--- src/rtl/idecode.sv ---
// idecode: MIPS32 decode stage with register file, load-use stall, flush bubble and ID/EX register
module idecode #(
  parameter logic [31:0] NOP_WORD  = 32'h0000_0000,
  parameter int          REG_COUNT = 32
) (
  input  logic        clk,
  input  logic        rst,
  input  logic [31:0] IR_in,
  input  logic [31:0] NPC_in,
  input  logic        valid_in,
  input  logic        flush,
  input  logic        ex_mem_rd,
  input  logic [4:0]  ex_rd,
  input  logic        wb_en,
  input  logic [4:0]  wb_addr,
  input  logic [31:0] wb_data,
  output logic        stall,
  output logic [31:0] A,
  output logic [31:0] B,
  output logic [31:0] Imm,
  output logic [31:0] NPC_out,
  output logic [31:0] IR_out,
  output logic [4:0]  rd_out,
  output logic        reg_wr_out,
  output logic        mem_rd_out,
  output logic        mem_wr_out,
  output logic        valid_out
);
  typedef struct packed {
    logic [31:0] a;
    logic [31:0] b;
    logic [31:0] imm;
    logic [31:0] npc;
    logic [31:0] ir;
    logic [4:0]  rd;
    logic        reg_wr;
    logic        mem_rd;
    logic        mem_wr;
    logic        valid;
  } idex_t;
  logic [31:0] rf_q [REG_COUNT];
  idex_t       idex_d, idex_q;
  logic [5:0]  op;
  logic [4:0]  rs, rt, rd;
  logic [15:0] imm;
  logic [31:0] rs_val, rt_val;
  logic        is_r, is_lw, is_sw, no_wr, zext, bubble;
  always_comb begin
    op     = IR_in[31:26];
    rs     = IR_in[25:21];
    rt     = IR_in[20:16];
    rd     = IR_in[15:11];
    imm    = IR_in[15:0];
    rs_val = rs == 5'd0 ? 32'd0 : (wb_en && wb_addr == rs) ? wb_data : rf_q[rs];
    rt_val = rt == 5'd0 ? 32'd0 : (wb_en && wb_addr == rt) ? wb_data : rf_q[rt];
    is_r   = op == 6'h00;
    is_lw  = op == 6'h23;
    is_sw  = op == 6'h2B;
    no_wr  = is_sw || op == 6'h04 || op == 6'h05 || op == 6'h02;
    zext   = op == 6'h0C || op == 6'h0D || op == 6'h0E;
    stall  = !rst && valid_in && ex_mem_rd && ex_rd != 5'd0 && (ex_rd == rs || ex_rd == rt) && !flush;
    bubble = stall || flush || !valid_in;
    idex_d    = '0;
    idex_d.ir = NOP_WORD;
    if (!bubble) begin
      idex_d.a      = rs_val;
      idex_d.b      = rt_val;
      idex_d.imm    = zext ? {16'd0, imm} : {{16{imm[15]}}, imm};
      idex_d.npc    = NPC_in;
      idex_d.ir     = IR_in;
      idex_d.rd     = is_r ? rd : no_wr ? 5'd0 : rt;
      idex_d.reg_wr = !no_wr;
      idex_d.mem_rd = is_lw;
      idex_d.mem_wr = is_sw;
      idex_d.valid  = 1'b1;
    end
  end
  always_ff @(posedge clk) begin
    if (rst) begin
      idex_q    <= '0;
      idex_q.ir <= NOP_WORD;
    end else begin
      idex_q <= idex_d;
    end
  end
  always_ff @(posedge clk) begin
    if (rst) begin
      for (int i = 0; i < REG_COUNT; i++) rf_q[i] <= '0;
    end else if (wb_en && wb_addr != 5'd0) begin
      rf_q[wb_addr] <= wb_data;
    end
  end
  assign A          = idex_q.a;
  assign B          = idex_q.b;
  assign Imm        = idex_q.imm;
  assign NPC_out    = idex_q.npc;
  assign IR_out     = idex_q.ir;
  assign rd_out     = idex_q.rd;
  assign reg_wr_out = idex_q.reg_wr;
  assign mem_rd_out = idex_q.mem_rd;
  assign mem_wr_out = idex_q.mem_wr;
  assign valid_out  = idex_q.valid;
endmodule

--- config.mk ---
export PLATFORM = asap7
export DESIGN_NAME = idecode
export DESIGN_NICKNAME = d
export VERILOG_FILES = /design/src/rtl/idecode.sv
export SDC_FILE = /design/constraint.sdc
export NUM_CORES = 2
export LEC_CHECK = 0
export ABC_AREA = 1
export BUFFER_PORTS_ARGS = -buffer_cell BUFx2_ASAP7_75t_R
export CAP_MARGIN = 10
export CORE_MARGIN = 1
export CORE_UTILIZATION = 60
export CORNER = BC
export CTS_CLUSTER_DIAMETER = 30
export CTS_CLUSTER_SIZE = 10
export DETAILED_ROUTE_END_ITERATION = 12
export PLACE_DENSITY = 0.8
export SLEW_MARGIN = 20
export SYNTH_ARGS = -nofsm -noshare
export SYNTH_HDL_FRONTEND = slang
export SYNTH_SLANG_ARGS = --single-unit
--- constraint.sdc ---
# times in ps, capacitances in fF
create_clock -name clk -period 500 [get_ports clk]
set_clock_uncertainty 10 [all_clocks]
set_input_delay 100 -clock clk [delete_from_list [all_inputs] [get_ports clk]]
set_output_delay 100 -clock clk [all_outputs]
set_load 1 [all_outputs]
==> run metrics <==
Final ANT Viol Nets=0; drt drc=0; #FFs+latches synth=1130; Setup crit start=IR_in[21]; Max VDD drop=6.33 mV; Row Count=about 160; Yosys Warn Count=1; hpwl dp=19700 µm; Routed wire per std cell=around 3.6 µm; r2r endpoint=B[7]$_SDFF_PP0_; antenna cells=0; First-pass DRT Iterations=6; largest net degree at the start of global routing=76; CTS tree=built; post-CTS setup buffers=0; combinational family with the most area after synthesis=compound AO/OA/AOI/OAI gates; Leak=around 700 nW; GRT Util Overall=0.187; synth-to-layout area growth=4.58%; clock sink count=~1100; M3 WL=15400 µm; R2R Setup Slk=roughly 320 ps; Syn Inst Count=about 8500; Synth cell types=33; WP data required=between 300 and 400 ps; Port Buffers=281; status=complete, no violations; Core Footprint=around 1800 µm²; die area=about 2000 µm²; Final Hold Fails=0; Finish-stage setup viols=0; Worst Hold End=rf_q[4][11]$_SDFFCE_PN0P_; root buffer cell=BUFx16f; # IOs=282; fmax=between 2000 and 2500 MHz; clock buffer depth=3; Vias per Instance=~9.3; worst skew pair latency=about 97 ps; first-pass GRT wire length=~46000 µm; WL final=between 30000 and 40000 µm; CP arrival=between 300 and 400 ps; H-tree levels=4; fin crit share=0.840; RSZ-0062 raised after global routing=false; syn avg cell area=about 0.13 µm²; adder-cell area share of the yosys netlist=0; WL M2=around 9300 µm; PwrDens=approximately 8600 nW/µm²; DR iter-0 viols=around 1400; leading cell type in the layout, fill and taps excluded=OAI21x1; width of the die=between 40 and 50 µm; Vert. Die Dim=44.9 µm; Worst Hold Class=flip-flop to flip-flop; number of max-cap violations=0; worst-case reg-to-reg path depth=9; Slew HR=0.111; Worst R2R Start=rf_q[22][7]$_SDFFCE_PN0P_; Seq/Total Area, Yosys=0.299; Net Count, Synth=~8600; CP max FO=63; starting density of the core=0.603; Critical Path Source Type=primary input; Tightest Pin Transition=284 ps; M4 wire len=about 6000 µm; hold buffer count at cts=between 90 and 100; Synth Cell Area=1100 µm²; share of cells above drive strength 1=0.121; most frequent cells in the layout=1789 x OAI21x1, 1130 x DFFHQNx1, 1002 x NAND3x1, 869 x INVx1, 867 x AOI21x1; number of gates resized after cts=0; # nets final=8455; Setup CP Type=primary input to output pin; vias=just over 80000; vias in the first global route=~70000; final setup TNS=0 ps; Remaining Overflow, GRT=0; Hold Crit Depth=1; RePlAce Congestion=roughly 0.6; number of buffers created by CTS=130; Tmin final=420 ps; Final Slew Violations=0; hold_sp=rf_q[4][11]$_SDFFCE_PN0P_; CP endpoint kind=output pin; post-synthesis compound-gate area fraction=0.337; Final Core Density=0.631; Clock transition at path regs=~11 ps; post-synthesis xor/xnor area fraction=0.00291; simple-gate portion of the synthesized area=0.253
==> cell type report <==
type | count | area (µm²)
tap | 396 | 11.5
sequential | 1130 | 330
clock buffer | 132 | 57.6
timing repair buffer | 661 | 57.6
multi-input combinational | 5538 | 654
clock inverter | 11 | 2.77
fill | 8639 | 674
inverter | 882 | 39.3
==> worst max-delay path by stage <==
stage	slack, ps	depth (start not counted)	endpoint
2_1_floorplan	196	7	stall
3_3_place_gp	77	11	A[22]$_SDFF_PP0_
3_5_place_dp	72	11	A[27]$_SDFF_PP0_
4_1_cts	106	8	stall
5_1_grt	85	8	stall
6_report	80	8	stall
==> metal layers <==
layer,part of all wire,track usage
M6,0.00069,0
M2,0.29,0.411
M7,0,0
M5,0.037,0.0440
M3,0.48,0.380
M4,0.19,0.0765
==> logic make-up (layout without fill, tap and decap cells) <==
group           count (synthesis)  count (layout)
compound gates               3175            3175
simple gates                 2343            2343
flops                        1130            1130
buf+inv                      1819            1686
xor+xnor                       20              20
==> synth_stat cells <==
library cell | instances | area, µm²
NOR2x1 | 535 | 46.8
NAND2x1 | 680 | 59.5
AOI22x1 | 194 | 28.3
NOR2x2 | 1 | 0.146
BUFx12f | 15 | 3.94
BUFx2 | 625 | 45.6
DFFHQNx1 | 1130 | 330
OR2x2 | 4 | 0.350
NOR3x1 | 3 | 0.481
OR4x1 | 3 | 0.306
AND5x1 | 5 | 0.583
INVx5 | 1 | 0.102
OA21x2 | 61 | 6.23
INVx3 | 2 | 0.146
NAND3x1 | 1002 | 161
INVx1 | 873 | 38.2
BUFx3 | 178 | 15.6
AND2x2 | 88 | 7.70
XOR2x2 | 12 | 1.92
AOI21x1 | 867 | 101
BUFx6f | 77 | 11.2
OAI21x1 | 1789 | 209
AO21x1 | 225 | 19.7
BUFx4 | 17 | 1.74
OR5x1 | 2 | 0.233
AND3x1 | 18 | 1.57
AOI211x1 | 39 | 6.82
AND4x1 | 2 | 0.204
INVx4 | 3 | 0.262
XNOR2x2 | 8 | 1.28
BUFx5 | 6 | 0.700
BUFx4f | 19 | 2.22
INVx2 | 3 | 0.175
==> critical path, stage by stage <==
cell     delay, ps
BUFx8           24
XOR2x2          51
NOR2x1          10
NAND3x1          9
NAND2x1         17
NAND3x1         14
INVx1            9
BUFx2           14
==> flip-flops by register name (all words and copies together) (netlist names), 5 cells and up <==
signal,flops
rf_q,992
rd_out,5
IR_out,17
A,32
Imm,16
NPC_out,32
B,32
==> where the power goes <==
group | internal [mW] | switching [mW]
registers | 3.48 | 0.0303
logic | 0.338 | 0.977
clock network | 3.53 | 1.55
total | 7.35 | 2.56
==> stage by stage <==
step                instance area (µm²)  setup WS, ps  std cells  hold slack, ps  power, mW
floorplan                          1100           196       8487            24.1       4.67
global placement                   1080          77.5       8507            24.8       4.85
detailed placement                 1080          72.1       8507            25.0       4.86
CTS                                1150           106       8748           0.397       9.89
global route                       1150          84.8       8750            14.0       10.0
finish                             1150          80.0       8750            25.2       9.91
Note: power is estimated with default switching activity, not from simulation.
